`config.mk`:
```
export PLATFORM = ihp-sg13g2
export DESIGN_NAME = soft_rst_seq
export DESIGN_NICKNAME = d
export VERILOG_FILES = /design/src/rtl/soft_rst_pkg.sv /design/src/rtl/soft_rst_quiet_qual.sv /design/src/rtl/soft_rst_seq.sv
export SDC_FILE = /design/constraint.sdc
export NUM_CORES = 1
export LEC_CHECK = 0
export ABC_AREA = 1
export BUFFER_PORTS_ARGS = -buffer_cell sg13g2_buf_2
export CORE_MARGIN = 30
export CORE_UTILIZATION = 34
export DETAILED_ROUTE_END_ITERATION = 6
export PLACE_DENSITY_LB_ADDON = 0.2
export SLEW_MARGIN = 10
export SYNTH_ARGS = -nofsm -noshare
export SYNTH_HDL_FRONTEND = slang
export SYNTH_SLANG_ARGS = --single-unit
```
`constraint.sdc`:
```
create_clock -name clk -period 2 [get_ports clk]
set_input_delay 0.4 -clock clk [delete_from_list [all_inputs] [get_ports clk]]
set_output_delay 0.4 -clock clk [all_outputs]
set_load 0.005 [all_outputs]
```
`src/rtl/soft_rst_pkg.sv`:
```
// Shared types and helpers for the soft-reset sequencer.
//   state_t   : sequencer state encoding (IDLE/HALT/RST/DONE)
//   cnt_width : bit width for a saturating counter that must hold 0..max_val
package soft_rst_pkg;

    typedef enum logic [1:0] {
        IDLE = 2'h0,
        HALT = 2'h1,
        RST  = 2'h2,
        DONE = 2'h3
    } state_t;

    // Width needed to represent max_val; never narrower than one bit.
    function automatic int unsigned cnt_width(input int unsigned max_val);
        int unsigned w;
        w = $clog2(max_val + 1);
        if (w == 0) begin
            w = 1;
        end
        return w;
    endfunction

endpackage

```
`src/rtl/soft_rst_quiet_qual.sv`:
```
// Quiet qualification for the soft-reset sequencer.
// Tracks how many consecutive cycles every unmasked channel has been quiet.
// Ports:
//   clk, rst_n : clock, asynchronous active-low reset
//   ch_quiet   : per-channel dormant flags
//   ch_mask    : 1 = ignore that channel's quiet flag
//   clr        : hold the run counter at zero (sequencer not halting)
//   qualified  : combinational; 1 when the coming edge completes the window
module soft_rst_quiet_qual
    import soft_rst_pkg::*;
#(
    parameter int unsigned NUM_CH       = 4,
    parameter int unsigned QUIET_CYCLES = 2
) (
    input  logic              clk,
    input  logic              rst_n,
    input  logic [NUM_CH-1:0] ch_quiet,
    input  logic [NUM_CH-1:0] ch_mask,
    input  logic              clr,
    output logic              qualified
);

    localparam int unsigned QW    = cnt_width(QUIET_CYCLES);
    localparam int unsigned QLAST = QUIET_CYCLES - 1;

    logic          all_quiet;
    logic [QW-1:0] qcnt;
    logic [QW-1:0] qcnt_d;

    // Masked channels count as quiet; the run restarts on any noisy cycle.
    always_comb begin
        all_quiet = &(ch_quiet | ch_mask);
        qcnt_d    = '0;
        qualified = 1'b0;
        if (!clr && all_quiet) begin
            qcnt_d    = (qcnt == QW'(QUIET_CYCLES)) ? qcnt : qcnt + QW'(1);
            qualified = (qcnt == QW'(QLAST));
        end
    end

    // Run-length register.
    always_ff @(posedge clk or negedge rst_n) begin
        if (!rst_n) begin
            qcnt <= '0;
        end else begin
            qcnt <= qcnt_d;
        end
    end

endmodule

```
`src/rtl/soft_rst_seq.sv`:
```
// Soft-reset sequencer between the register block and the channel engines.
// A request halts DMA, waits for all unmasked channels to be quiet for
// QUIET_CYCLES (or for TIMEOUT_CYCLES in HALT), holds the core soft reset and
// the host-side async reset for HOLD_CYCLES, then completes a four-phase
// done handshake.
// Ports:
//   clk, rst_n     : clock, asynchronous active-low reset
//   req_soft_rst   : level request (four-phase)
//   soft_rst_dne   : done, held until the request drops
//   ch_quiet       : per-channel dormant flags
//   ch_mask        : 1 = ignore that channel
//   dma_halt       : reset pending, halt activity
//   soft_rst       : synchronous soft reset to the core side
//   hs_async_rst_n : host-side reset, active-low
//   timeout_err    : sticky, last sequence left HALT by timeout
//   busy           : sequencer not idle
module soft_rst_seq
    import soft_rst_pkg::*;
#(
    parameter int unsigned NUM_CH         = 4,
    parameter int unsigned HOLD_CYCLES    = 8,
    parameter int unsigned QUIET_CYCLES   = 2,
    parameter int unsigned TIMEOUT_CYCLES = 64
) (
    input  logic              clk,
    input  logic              rst_n,
    input  logic              req_soft_rst,
    output logic              soft_rst_dne,
    input  logic [NUM_CH-1:0] ch_quiet,
    input  logic [NUM_CH-1:0] ch_mask,
    output logic              dma_halt,
    output logic              soft_rst,
    output logic              hs_async_rst_n,
    output logic              timeout_err,
    output logic              busy
);

    // A disabled timeout still gets a one-bit counter so widths stay legal.
    localparam int unsigned TMAX  = (TIMEOUT_CYCLES == 0) ? 1 : TIMEOUT_CYCLES;
    localparam int unsigned TLAST = TMAX - 1;
    localparam int unsigned TW    = cnt_width(TMAX);
    localparam int unsigned HLAST = HOLD_CYCLES - 1;
    localparam int unsigned HW    = cnt_width(HOLD_CYCLES);
    localparam bit          TO_EN = (TIMEOUT_CYCLES != 0);

    state_t        state;
    state_t        state_d;
    logic [TW-1:0] tcnt;
    logic [TW-1:0] tcnt_d;
    logic [HW-1:0] hcnt;
    logic [HW-1:0] hcnt_d;
    logic          timeout_err_d;
    logic          timeout_hit;
    logic          qualified;
    logic          qual_clr;

    // Quiet run counter only runs while halting.
    assign qual_clr = (state != HALT);

    soft_rst_quiet_qual #(
        .NUM_CH       (NUM_CH),
        .QUIET_CYCLES (QUIET_CYCLES)
    ) u_quiet_qual (
        .clk       (clk),
        .rst_n     (rst_n),
        .ch_quiet  (ch_quiet),
        .ch_mask   (ch_mask),
        .clr       (qual_clr),
        .qualified (qualified)
    );

    // Next-state, counters and sticky error.
    always_comb begin
        state_d       = state;
        tcnt_d        = '0;
        hcnt_d        = '0;
        timeout_err_d = timeout_err;
        timeout_hit   = TO_EN && (tcnt == TW'(TLAST));
        case (state)
            IDLE: begin
                if (req_soft_rst) begin
                    state_d       = HALT;
                    timeout_err_d = 1'b0;
                end
            end
            HALT: begin
                tcnt_d = (tcnt == TW'(TMAX)) ? tcnt : tcnt + TW'(1);
                // Qualification takes priority over a coincident timeout.
                if (qualified) begin
                    state_d = RST;
                end else if (timeout_hit) begin
                    state_d       = RST;
                    timeout_err_d = 1'b1;
                end
            end
            RST: begin
                hcnt_d = (hcnt == HW'(HOLD_CYCLES)) ? hcnt : hcnt + HW'(1);
                if (hcnt == HW'(HLAST)) begin
                    state_d = DONE;
                end
            end
            DONE: begin
                if (!req_soft_rst) begin
                    state_d = IDLE;
                end
            end
            default: begin
                state_d = IDLE;
            end
        endcase
    end

    // State, counters and outputs decoded from the next state.
    always_ff @(posedge clk or negedge rst_n) begin
        if (!rst_n) begin
            state          <= IDLE;
            tcnt           <= '0;
            hcnt           <= '0;
            timeout_err    <= 1'b0;
            dma_halt       <= 1'b0;
            soft_rst       <= 1'b0;
            hs_async_rst_n <= 1'b0;
            soft_rst_dne   <= 1'b0;
            busy           <= 1'b0;
        end else begin
            state          <= state_d;
            tcnt           <= tcnt_d;
            hcnt           <= hcnt_d;
            timeout_err    <= timeout_err_d;
            dma_halt       <= (state_d == HALT) || (state_d == RST);
            soft_rst       <= (state_d == RST);
            hs_async_rst_n <= (state_d != RST);
            soft_rst_dne   <= (state_d == DONE);
            busy           <= (state_d != IDLE);
        end
    end

endmodule

```
* Yosys cells after proc, flatten, opt, wreduce, memory -nomap -nowiden
Cells that the tools add are included.
Word-level totals: bits in registers 21, latch bits 0, RAM bits 0, ROM bits 0, bits of input ports 11, output and inout bits 6, logic and storage cells 59, memories 0
Operators by class: add/sub/neg operators 3, multipliers 0, divide/modulo/power cells 0, order comparisons 0, eq/ne operators 20, shift-type cells 0, multiplexer cells 17, bitwise operators 1, reduce and logical (&&, ||, !) cells 8
Operator list (count):
- two-way mux 2 bit | 7
- two-way mux 7 bit | 2
- != test 2 bit (second input constant) | 7
- equality test 2 bit (second input constant) | 5
- two-way mux 4 bit | 2
- case mux 2 bit (4 select lines) | 1
- AND reduction 4 bit | 2
- adder 7 x 1 -> 7 bit (second input constant) | 1
- equality test 7 x 6 -> 1 bit (second input constant) | 1
- equality test 7 bit (second input constant) | 1
- equality test 2 x 1 -> 1 bit (second input constant) | 3
- adder 4 x 1 -> 4 bit (second input constant) | 1
- equality test 4 x 3 -> 1 bit (second input constant) | 1
- equality test 4 bit (second input constant) | 1
- two-way mux 1 bit | 4
- bitwise OR 4 bit | 1
- nonzero test 2 bit | 2
- adder 2 x 1 -> 2 bit (second input constant) | 1
- zero test 2 bit | 1
- != test 2 x 1 -> 1 bit (second input constant) | 1
- case mux 1 bit (2 select lines) | 1
- logical AND 1 bit | 1
- zero test 1 bit | 1
- logical OR 1 bit | 1

* Longest topological paths before layout
Gate-level depths: netlist of the first run.
word-level depth 8, mapped depth 10, mapped depth without buffers 10

* By module
Synthesis of the first run repeated with hierarchy kept, for this count alone.
Second synthesis, totals: cell total of the unflattened synthesis 105, area total of the unflattened synthesis 1709.1 um^2
By module, submodules not included:
- soft_rst_seq | times used 1, cells an instance 86, area each 1473.3 um^2
- soft_rst_quiet_qual | times used 1, cells an instance 19, area each 235.9 um^2

* Least setup slack after synthesis of the first run
Ideal clock, no wire load.
path type input to register, start point input ch_quiet[1], end point register hs_async_rst_n, library setup time 120 ps, arrival time 919 ps, required time 1880 ps, setup slack 961 ps, stages 9, buffers on the path 0, cells stage by stage nor2_1 > nor2_1 > nand2_1 > nor3_2 > nor2b_1 > nand3_1 > nand2_2 > nor2_2 > nand2b_2
Between the ends: longest elaborated chain between the ends 7
RTL lines:
- start, declared | line soft_rst_seq.sv:29 | input logic [NUM_CH-1:0] ch_quiet,
- bitwise OR 4 bit | line soft_rst_quiet_qual.sv:32 | all_quiet = &(ch_quiet | ch_mask);
- AND reduction 4 bit | line soft_rst_quiet_qual.sv:32
- logical AND 1 bit | line soft_rst_quiet_qual.sv:35 | if (!clr && all_quiet) begin
- two-way mux 1 bit | line soft_rst_quiet_qual.sv:35
- two-way mux 2 bit | line soft_rst_seq.sv:89 | if (qualified) begin
- case mux 2 bit (4 select lines) | line soft_rst_seq.sv:79 | case (state)
- != test 2 bit | line soft_rst_seq.sv:132 | hs_async_rst_n <= (state_d != RST);
- end signal, assigned | line soft_rst_seq.sv:132
- end, declared | line soft_rst_seq.sv:33 | output logic hs_async_rst_n,
No other way between the ends. A chain may end at the register's enable or synchronous reset.

* Worst setup path in the final report of the first run
start point register tcnt[0], end point register hs_async_rst_n
Between the ends: longest elaborated chain between the ends 5
RTL lines:
- start, declared | line soft_rst_seq.sv:48 | logic [TW-1:0] tcnt;
- start signal, assigned | line soft_rst_seq.sv:127 | tcnt <= tcnt_d;
- equality test 7 x 6 -> 1 bit | line soft_rst_seq.sv:78 | timeout_hit = TO_EN && (tcnt == TW'(TLAST));
- two-way mux 2 bit | line soft_rst_seq.sv:91 | end else if (timeout_hit) begin
- two-way mux 2 bit | line soft_rst_seq.sv:89
- case mux 2 bit (4 select lines) | line soft_rst_seq.sv:79
- != test 2 bit | line soft_rst_seq.sv:132
No other way between the ends.

==> results_dict.tcl, run 1 <==
set metrics [dict create \
    cts_max_level 2 \
    fin_crit_sh 0.5541 \
    end_kind "flip-flop" \
    startpoint "tcnt[0]" \
    ir_drop_mv 4.574 \
    viasPerCell 5.402 \
    drive_gt1_frac 0.2348 \
    wl_per_cell_um 20.96 \
    ys_warn_count 1 \
    tritoncts "built" \
    drv_slew 0 \
    ff2ff_setup_slack_ns 0.89 \
    gp_congestion 0.5135 \
    fanout_violations 0 \
    dieHeight_um 131.3 \
    postSynthAreaPerCell_sq_um 16.31 \
    status "finished, final reports clean" \
    drt_iter0_markers 50 \
    grt_max_degree 9 \
    track_usage 0.02372 \
    synthDistinctLibCells 18 \
    clock.fmax_mhz 902.3 \
    tightest_slew_ns 0.2306 \
    setup-violations-final 0 \
    die_w_um 131.3 \
    post_cts_resize_count 0 \
    grt_pass1_wl_um 4471 \
    cts_buffer_depth 2 \
    worstSetupStartpointType "flip-flop" \
    holdWs_ns 0.2638 \
    r2r_cells 7 \
    rows 18 \
    drt-pass1-iter-count 4 \
    nNetsFinal 142 \
    antenna_found_initial 0 \
    clk_latency_ns 0.19 \
    final.setup_skew_ns 0.005529 \
    netlist_area_sq_um 1729 \
    postRouteAntennaNets 0 \
    n_antenna_cell 0 \
    area_growth_pct 14.38 \
    pin_count 17 \
    dr_wl_metal4_um 2 \
    metal2Wirelength_um 1517 \
    cp.required_ns 2.08 \
    crit_end "hs_async_rst_n" \
    cts_buffers 5 \
    leakage_nw 183.2 \
    die_area_sq_um 17240 \
    tap_cells 0 \
    clock-sinks 21 \
    place_hpwl_um 2179 \
    postLayoutSetupSlackWorst_ns 0.8918 \
    dr_wl_metal3_um 1248 \
    routed-via-count 713 \
    min_period_ns 1.108 \
    path_class "flip-flop to flip-flop" \
    hold_buffers 0 \
    clk_pin_slew_ns 0.05 \
    synth_nets 117 \
    netlist_instances 106 \
    rsz0062_at_grt "false" \
    hold_path.startpoint "u_quiet_qual.qcnt[1]" \
    hold_path_class "flip-flop to flip-flop" \
    synth.yosys.seq_area_share 0.5950 \
    slew_headroom 0.9080 \
    portBuffers 16 \
    tns_ns 0 \
    r2r_end "hs_async_rst_n" \
    p_per_area_nw_per_um2 591.7 \
    initial_core_util 0.3577 \
    timing.rr.start "tcnt[0]" \
    drv_cap 0 \
    cts_root_buf "buf_4" \
    grt_overflow 0 \
    crit_path_max_fanout 4 \
    core_area_sq_um 4834 \
    finalHoldViolCount 0 \
    wl_um 2767 \
    power.total_mw 1.170 \
    drcViolationCount 0 \
    dp_worst_setup_slack_ns 0.8102 \
    cts_setup_buffers 0 \
    first_global_vias 747 \
    crit_arrival_ns 1.18 \
    synth_seq_cells 21 \
]
## cells in the mapped netlist
cell type	number	area share
nand2_2	3	0.019
nand2_1	14	0.059
nor2b_2	2	0.015
o21ai_1	3	0.016
nand3_1	5	0.026
dfrbpq_1	21	0.59
inv_1	19	0.060
nor2_2	3	0.019
nor3_2	1	0.0094
nor3_1	10	0.052
a21oi_1	3	0.016
nand4_1	1	0.0063
a21o_1	1	0.0073
nand2b_2	1	0.0084
nand3b_1	1	0.0073
nor2b_1	5	0.026
nor2_1	11	0.046
nor4_1	2	0.013
## cell families after synthesis
kind of cell	Yosys count	share of synthesized area
AO/OA/AOI/OAI	7	0.03882
flip-flops	21	0.5950
AND/OR/NAND/NOR	59	0.3064
buffers and inverters	19	0.05981
## worst max-delay path: stages, from the launching register on
cell,delay (ns)
dfrbpq_1,0.22
nand3_1,0.13
nor2b_2,0.10
nand4_1,0.23
nand3_1,0.11
nand2_2,0.08
nor2_2,0.08
nand2b_2,0.05
## cell type report
| class | count | area [sq um] |
|---|---|---|
| inverter | 19 | 103.4 |
| clock buffer | 5 | 72.58 |
| multi-input combinational | 66 | 596.9 |
| clock inverter | 3 | 16.33 |
| sequential | 21 | 1029 |
| fill | 318 | 2856 |
| timing repair buffer | 18 | 159.7 |
## state kept, by name, indices dropped and copies added, names as in the netlist
register	cells
tcnt	7
hcnt	4
state	2
u_quiet_qual.qcnt	2
busy	1
dma_halt	1
hs_async_rst_n	1
soft_rst	1
soft_rst_dne	1
timeout_err	1
## power by group
group | internal, mW | switching (mW)
Clock | 0.0966 | 0.0935
Combinational | 0.101 | 0.140
Sequential | 0.699 | 0.0406
Total | 0.896 | 0.274
## worst min path at each step
stage,endpoint,slack [ns],cells after the start
floorplan,u_quiet_qual.qcnt[0],0.24,1
global placement,u_quiet_qual.qcnt[0],0.25,1
detailed placement,u_quiet_qual.qcnt[0],0.26,1
CTS,u_quiet_qual.qcnt[0],0.27,1
global route,u_quiet_qual.qcnt[0],0.29,1
finish,u_quiet_qual.qcnt[0],0.26,1
## per-layer routing
metal / part of all wire / track usage / vias up
Metal2: 0.55 / 0.05769 / 309
Metal3: 0.45 / 0.03920 / 2
Metal5: 0 / 0 / -
Metal1: - / - / 402
Metal4: 0.00072 / 0 / 0
## cell usage in the layout, fill, tap and decap left out, types with 3 or more instances in the layout
cell type / n
a21oi_1: 3
buf_2: 16
buf_4: 5
dfrbpq_1: 21
inv_1: 22
nand2_1: 14
nand2_2: 3
nand3_1: 5
nor2_1: 11
nor2_2: 3
nor2b_1: 5
nor3_1: 10
o21ai_1: 3
## through the flow
| step | cells | utilization | cell area [sq um] |
|---|---|---|---|
| floorplan | 106 | - | 1729 |
| global placement | 124 | 0.3908 | 1889 |
| detailed placement | 124 | 0.3908 | 1889 |
| CTS | 132 | 0.4092 | 1978 |
| global route | 132 | 0.4092 | 1978 |
| finish | 132 | 0.4092 | 1978 |
Note: power is estimated with default switching activity, not from simulation.
==> inputs of run 2 (changes only) <==
- clock period: 2 -> 1.1 ns (I/O delays scaled with it)
==> results_dict.tcl, run 2 (synthesized netlist as in run 1, its figures left out) <==
set metrics [dict create \
    n_antenna_cell 0 \
    status "finished, final reports clean" \
    drv_slew 0 \
    wl_per_cell_um 19.83 \
    path_cells "nand3_1 -> nor2b_2 -> nand4_1 -> buf_2 -> buf_1 -> nand2_1 -> nand3_1 -> a21oi_1" \
    postLayoutSetupSlackWorst_ns 0.08332 \
    fin_crit_sh 0.9243 \
    tightest_slew_ns 0.2182 \
    cts_buffers 5 \
    largest_reg_flops 7 \
    crit_slowest_cell "dfrbpq_1" \
    wl_um 2736 \
    postRouteAntennaNets 0 \
    dp_worst_setup_slack_ns 0.08779 \
    pin_count 17 \
    area_growth_pct 17.10 \
    track_usage 0.02372 \
    clock-sinks 21 \
    r2r_cells 8 \
    leakage_nw 182.8 \
    cts_max_level 2 \
    drcViolationCount 0 \
    most-common-layout-cells "inv_1, dfrbpq_1, buf_2, nand2_1, nor2_1" \
    antenna_found_initial 0 \
    final.setup_skew_ns 0.002489 \
    critical-path-top-delay-family "simple AND/OR/NAND/NOR gates" \
    initial_core_util 0.3577 \
    nNetsFinal 148 \
    hold_path_class "primary input to asynchronous set/reset pin" \
    tritoncts "built" \
    worstSetupStartpointType "flip-flop" \
    dr_wl_metal3_um 1263 \
    crit_arrival_ns 1.08 \
    drt-pass1-iter-count 3 \
    min_period_ns 1.017 \
    die_w_um 131.3 \
    hold_buffers 0 \
    timing.rr.start "tcnt[0]" \
    fin_area_sq_um 2025 \
    routed-via-count 747 \
    viasPerCell 5.413 \
    metal2Wirelength_um 1418 \
    drt_iter0_markers 11 \
    nFillCells 302 \
    cts_buffer_depth 2 \
    holdWs_ns 0.2685 \
    fanout_violations 0 \
    tns_ns 0 \
    rows 18 \
    crit_top_cell "nand3_1" \
    core_area_sq_um 4834 \
    r2r_end "timeout_err" \
    first_global_vias 782 \
    cp.required_ns 1.17 \
    top_register "tcnt" \
    drive_gt1_frac 0.2391 \
    path_class "flip-flop to flip-flop" \
    startpoint "tcnt[0]" \
    crit_buf_inv 2 \
    post_cts_resize_count 0 \
    slew_headroom 0.9130 \
    cts_root_buf "buf_4" \
    final_common_cell "inv_1" \
    drv_cap 0 \
    crit_end "timeout_err" \
    end_kind "flip-flop" \
    clock.fmax_mhz 983.6 \
    clk_latency_ns 0.19 \
    path_depth 8 \
    dpl_cell_area_sq_um 1927 \
    dr_wl_metal4_um 54 \
    tap_cells 0 \
    ff2ff_setup_slack_ns 0.08 \
    die_area_sq_um 17240 \
    crit_path_max_fanout 4 \
    setup-violations-final 0 \
    portBuffers 16 \
    ir_drop_mv 5.592 \
    dieHeight_um 131.3 \
    slowest_delay_ns 0.21 \
    p_per_area_nw_per_um2 1067 \
    fin_util 0.4189 \
    grt_overflow 0 \
    reg_top3 "tcnt: 7 flops, hcnt: 4 flops" \
    gp_congestion 0.5141 \
    clk_pin_slew_ns 0.04 \
    finalHoldViolCount 0 \
    grt_max_degree 9 \
    grt_pass1_wl_um 4478 \
    place_hpwl_um 2226 \
]
## run 2: cell type report
| class | instances | area [sq um] | area share |
|---|---|---|---|
| flip-flops and latches | 21 | 1029 | 0.5081 |
| multi-input cells | 66 | 596.9 | 0.2948 |
| repair buffers | 24 | 206.8 | 0.1022 |
| inverters | 19 | 103.4 | 0.05108 |
| clock buffers | 5 | 72.58 | 0.03584 |
| clock inverters | 3 | 16.33 | 0.008065 |
## run 2: through the flow
step	instances	total power, mW
floorplan	106	1.646
global placement	129	1.852
detailed placement	129	1.852
CTS	137	2.193
global route	138	2.290
finish	138	2.161
## run 2: worst register-to-register path, stage delays in order, from the launching register on
cell and delay, ns:
dfrbpq_1 0.21, nand3_1 0.13, nor2b_2 0.08, nand4_1 0.11
buf_2 0.11, buf_1 0.08, nand2_1 0.04, nand3_1 0.07
a21oi_1 0.07
## run 2: routing by layer
layer / track usage / up-vias / share of wire
Metal1: - / 413 / -
Metal2: 0.05690 / 321 / 0.52
Metal3: 0.03981 / 13 / 0.46
Metal4: 0 / 0 / 0.020
Metal5: 0 / - / 0
## run 2: how the worst min path moves through the flow
| stage | startpoint | to | slack, ns | cells after the start |
|---|---|---|---|---|
| CTS | req_soft_rst | state[1] | 0.26 | 3 |
| floorplan | u_quiet_qual.qcnt[1] | u_quiet_qual.qcnt[0] | 0.24 | 1 |
| detailed placement | u_quiet_qual.qcnt[1] | u_quiet_qual.qcnt[0] | 0.26 | 1 |
| finish | rst_n | hcnt[2] | 0.27 | 1 |
| global placement | u_quiet_qual.qcnt[1] | u_quiet_qual.qcnt[0] | 0.25 | 1 |
| global route | rst_n | hcnt[2] | 0.26 | 1 |
## run 2: repair_timing
action	CTS	global route
setup endpoints to repair	0	6
setup buffers	0	1
hold endpoints to repair	0	0
## run 2: report_power, final
group          switching (mW)  internal (mW)
sequential             0.0650           1.28
clock                   0.161          0.175
combinational           0.274          0.208
==> inputs of run 3 (changes only) <==
- ABC_AREA: 1 -> default
- CORE_MARGIN: 30 -> default
==> results_dict.tcl, run 3 <==
set metrics [dict create \
    dr_wl_metal3_um 1024 \
    r2r_cells 4 \
    synth_area_leaders "dfrbpq_1, nor2_1, xnor2_1" \
    synth.yosys.seq_area_share 0.6130 \
    most-common-layout-cells "dfrbpq_1, buf_2, nor2_1, inv_1" \
    drt_iter0_markers 71 \
    n_antenna_cell 0 \
    yosysTopAreaCell "dfrbpq_1" \
    initial_core_util 0.3544 \
    startpoint "tcnt[1]" \
    synth_common_cells "dfrbpq_1, nor2_1, o21ai_1" \
    final_common_cell "dfrbpq_1" \
    netlist_area_sq_um 1678 \
    worstSetupStartpointType "flip-flop" \
    status "finished, final reports clean" \
    tns_ns 0 \
    drcViolationCount 0 \
    pin_count 17 \
    timing.rr.start "tcnt[1]" \
    fin_crit_sh 0.8788 \
    post_cts_resize_count 0 \
    grt_overflow 0 \
    cts_buffer_depth 2 \
    rows 18 \
    ys_warn_count 1 \
    synthDistinctLibCells 20 \
    multiInputGateArea_sq_um 616.9 \
    path_cells "and4_1 -> nand4_1 -> or2_1 -> and3_1" \
    largest_reg_flops 7 \
    first_global_vias 756 \
    stdcell_count 121 \
    min_period_ns 0.9667 \
    tritoncts "built" \
    cts_buffers 5 \
    path_class "flip-flop to flip-flop" \
    path_depth 4 \
    netlist_instances 90 \
    clk_latency_ns 0.19 \
    top_register "tcnt" \
    clock.fmax_mhz 1034 \
    cp.required_ns 1.17 \
    synth_nets 101 \
    dr.max_layer_used "Metal4" \
    postRouteAntennaNets 0 \
    drt-pass1-iter-count 5 \
    synth_seq_cells 21 \
    slew_headroom 0.8834 \
    gp_congestion 0.4511 \
    dp_cells 113 \
    leakage_nw 181.8 \
    wl_um 2651 \
    slowest_delay_ns 0.23 \
    finalHoldViolCount 0 \
    nFillCells 291 \
    cts_setup_buffers 0 \
    ys.flop_type "dfrbpq_1" \
    place_hpwl_um 2012 \
    ir_drop_mv 5.722 \
    grt_max_degree 8 \
    nNetsFinal 131 \
    die_w_um 105.3 \
    crit_path_max_fanout 5 \
    drive_gt1_frac 0.1736 \
    fanout_violations 0 \
    p_per_area_nw_per_um2 1061 \
    antenna_found_initial 0 \
    critical-path-top-delay-family "simple AND/OR/NAND/NOR gates" \
    wl_per_cell_um 21.91 \
    viasPerCell 5.694 \
    metal2Wirelength_um 1591 \
    grt_pass1_wl_um 4514 \
    cts_max_level 2 \
    area_growth_pct 16.97 \
    final.setup_skew_ns 0.003188 \
    reg_top3 "tcnt: 7 flops, hcnt: 4 flops" \
    crit_buf_inv 0 \
    track_usage 0.03890 \
    drv_slew 0 \
    portBuffers 16 \
    hold_buffers 0 \
    rsz0062_at_grt "false" \
    die_area_sq_um 11080 \
    clk_pin_slew_ns 0.04 \
    dieHeight_um 105.3 \
    synth_top_cell_area_share 0.6130 \
    crit_arrival_ns 1.04 \
    routed-via-count 689 \
    end_kind "flip-flop" \
    regArea_sq_um 1029 \
    setup-violations-final 0 \
    cts_root_buf "buf_4" \
    hold_path_class "primary input to asynchronous set/reset pin" \
    postSynthAreaPerCell_sq_um 18.65 \
    drv_cap 0 \
    tightest_slew_ns 0.2923 \
    clock-sinks 21 \
    core_area_sq_um 4736 \
    crit_slowest_cell "dfrbpq_1" \
    dr_wl_metal4_um 35 \
    tap_cells 0 \
    synthMostInstantiatedCell "dfrbpq_1" \
]
run 3: changes by cell type in the layout (fill, tap and decap cells not counted), moves of 4 or more:
| cell | change |
|---|---|
| inv_1 | -13 |
| nand2_1 | -9 |
| nor3_1 | -4 |
| o21ai_1 | +4 |
| or2_1 | +4 |
| xnor2_1 | +6 |
run 3: final timing paths:
| check | endpoint | slack (ns) |
|---|---|---|
| worst max-delay path | hs_async_rst_n | 0.13 |
| worst min-delay path | u_quiet_qual.qcnt[0] | 0.22 |
| worst max register to register | hs_async_rst_n | 0.13 |
| worst min register to register | u_quiet_qual.qcnt[0] | 0.29 |
| max in group asynchronous | hs_async_rst_n | 0.61 |
| min in group clk | busy | 0.27 |
run 3: layout make-up:
class                   count  share of cell area
repair buffers             23             0.09982
multi-input cells          63              0.3142
clock buffers               5             0.03697
inverters                   6             0.01664
clock inverters             3            0.008318
flip-flops and latches     21              0.5240
run 3: through the flow:
step	total power [mW]	setup WS (ns)	util	instance area (sq um)	hold slack (ns)
6_report	2.083	0.1333	0.4146	1963	0.2235
2_1_floorplan	1.594	0.1828	-	1678	0.2546
5_1_grt	2.209	0.02923	0.4146	1963	0.2131
4_1_cts	2.104	0.1300	0.4146	1963	0.2184
3_3_place_gp	1.749	0.1772	0.3958	1874	0.2698
3_5_place_dp	1.753	0.1459	0.3958	1874	0.2755
run 3: power breakdown:
| part | switching (mW) | internal, mW | total (mW) |
|---|---|---|---|
| clock network | 0.168 | 0.175 | 0.344 |
| registers | 0.0802 | 1.27 | 1.35 |
| logic | 0.198 | 0.195 | 0.393 |
run 3: logic make-up (layout without fill, tap and decap cells):
kind of cell              Yosys count  count (layout)  synth area share
and+or+nand+nor                    44              44            0.2357
AOI/OAI and AO/OA                  11              11           0.06270
buffers and inverters               6              37           0.01946
DFF                                21              21            0.6130
xor gates and xnor gates            8               8           0.06919
run 3: layer usage:
| layer | GRT usage | vias to the layer above |
|---|---|---|
| Metal1 | - | 383 |
| Metal2 | 0.1076 | 300 |
| Metal3 | 0.05487 | 6 |
| Metal4 | 0 | 0 |
| Metal5 | 0 | - |
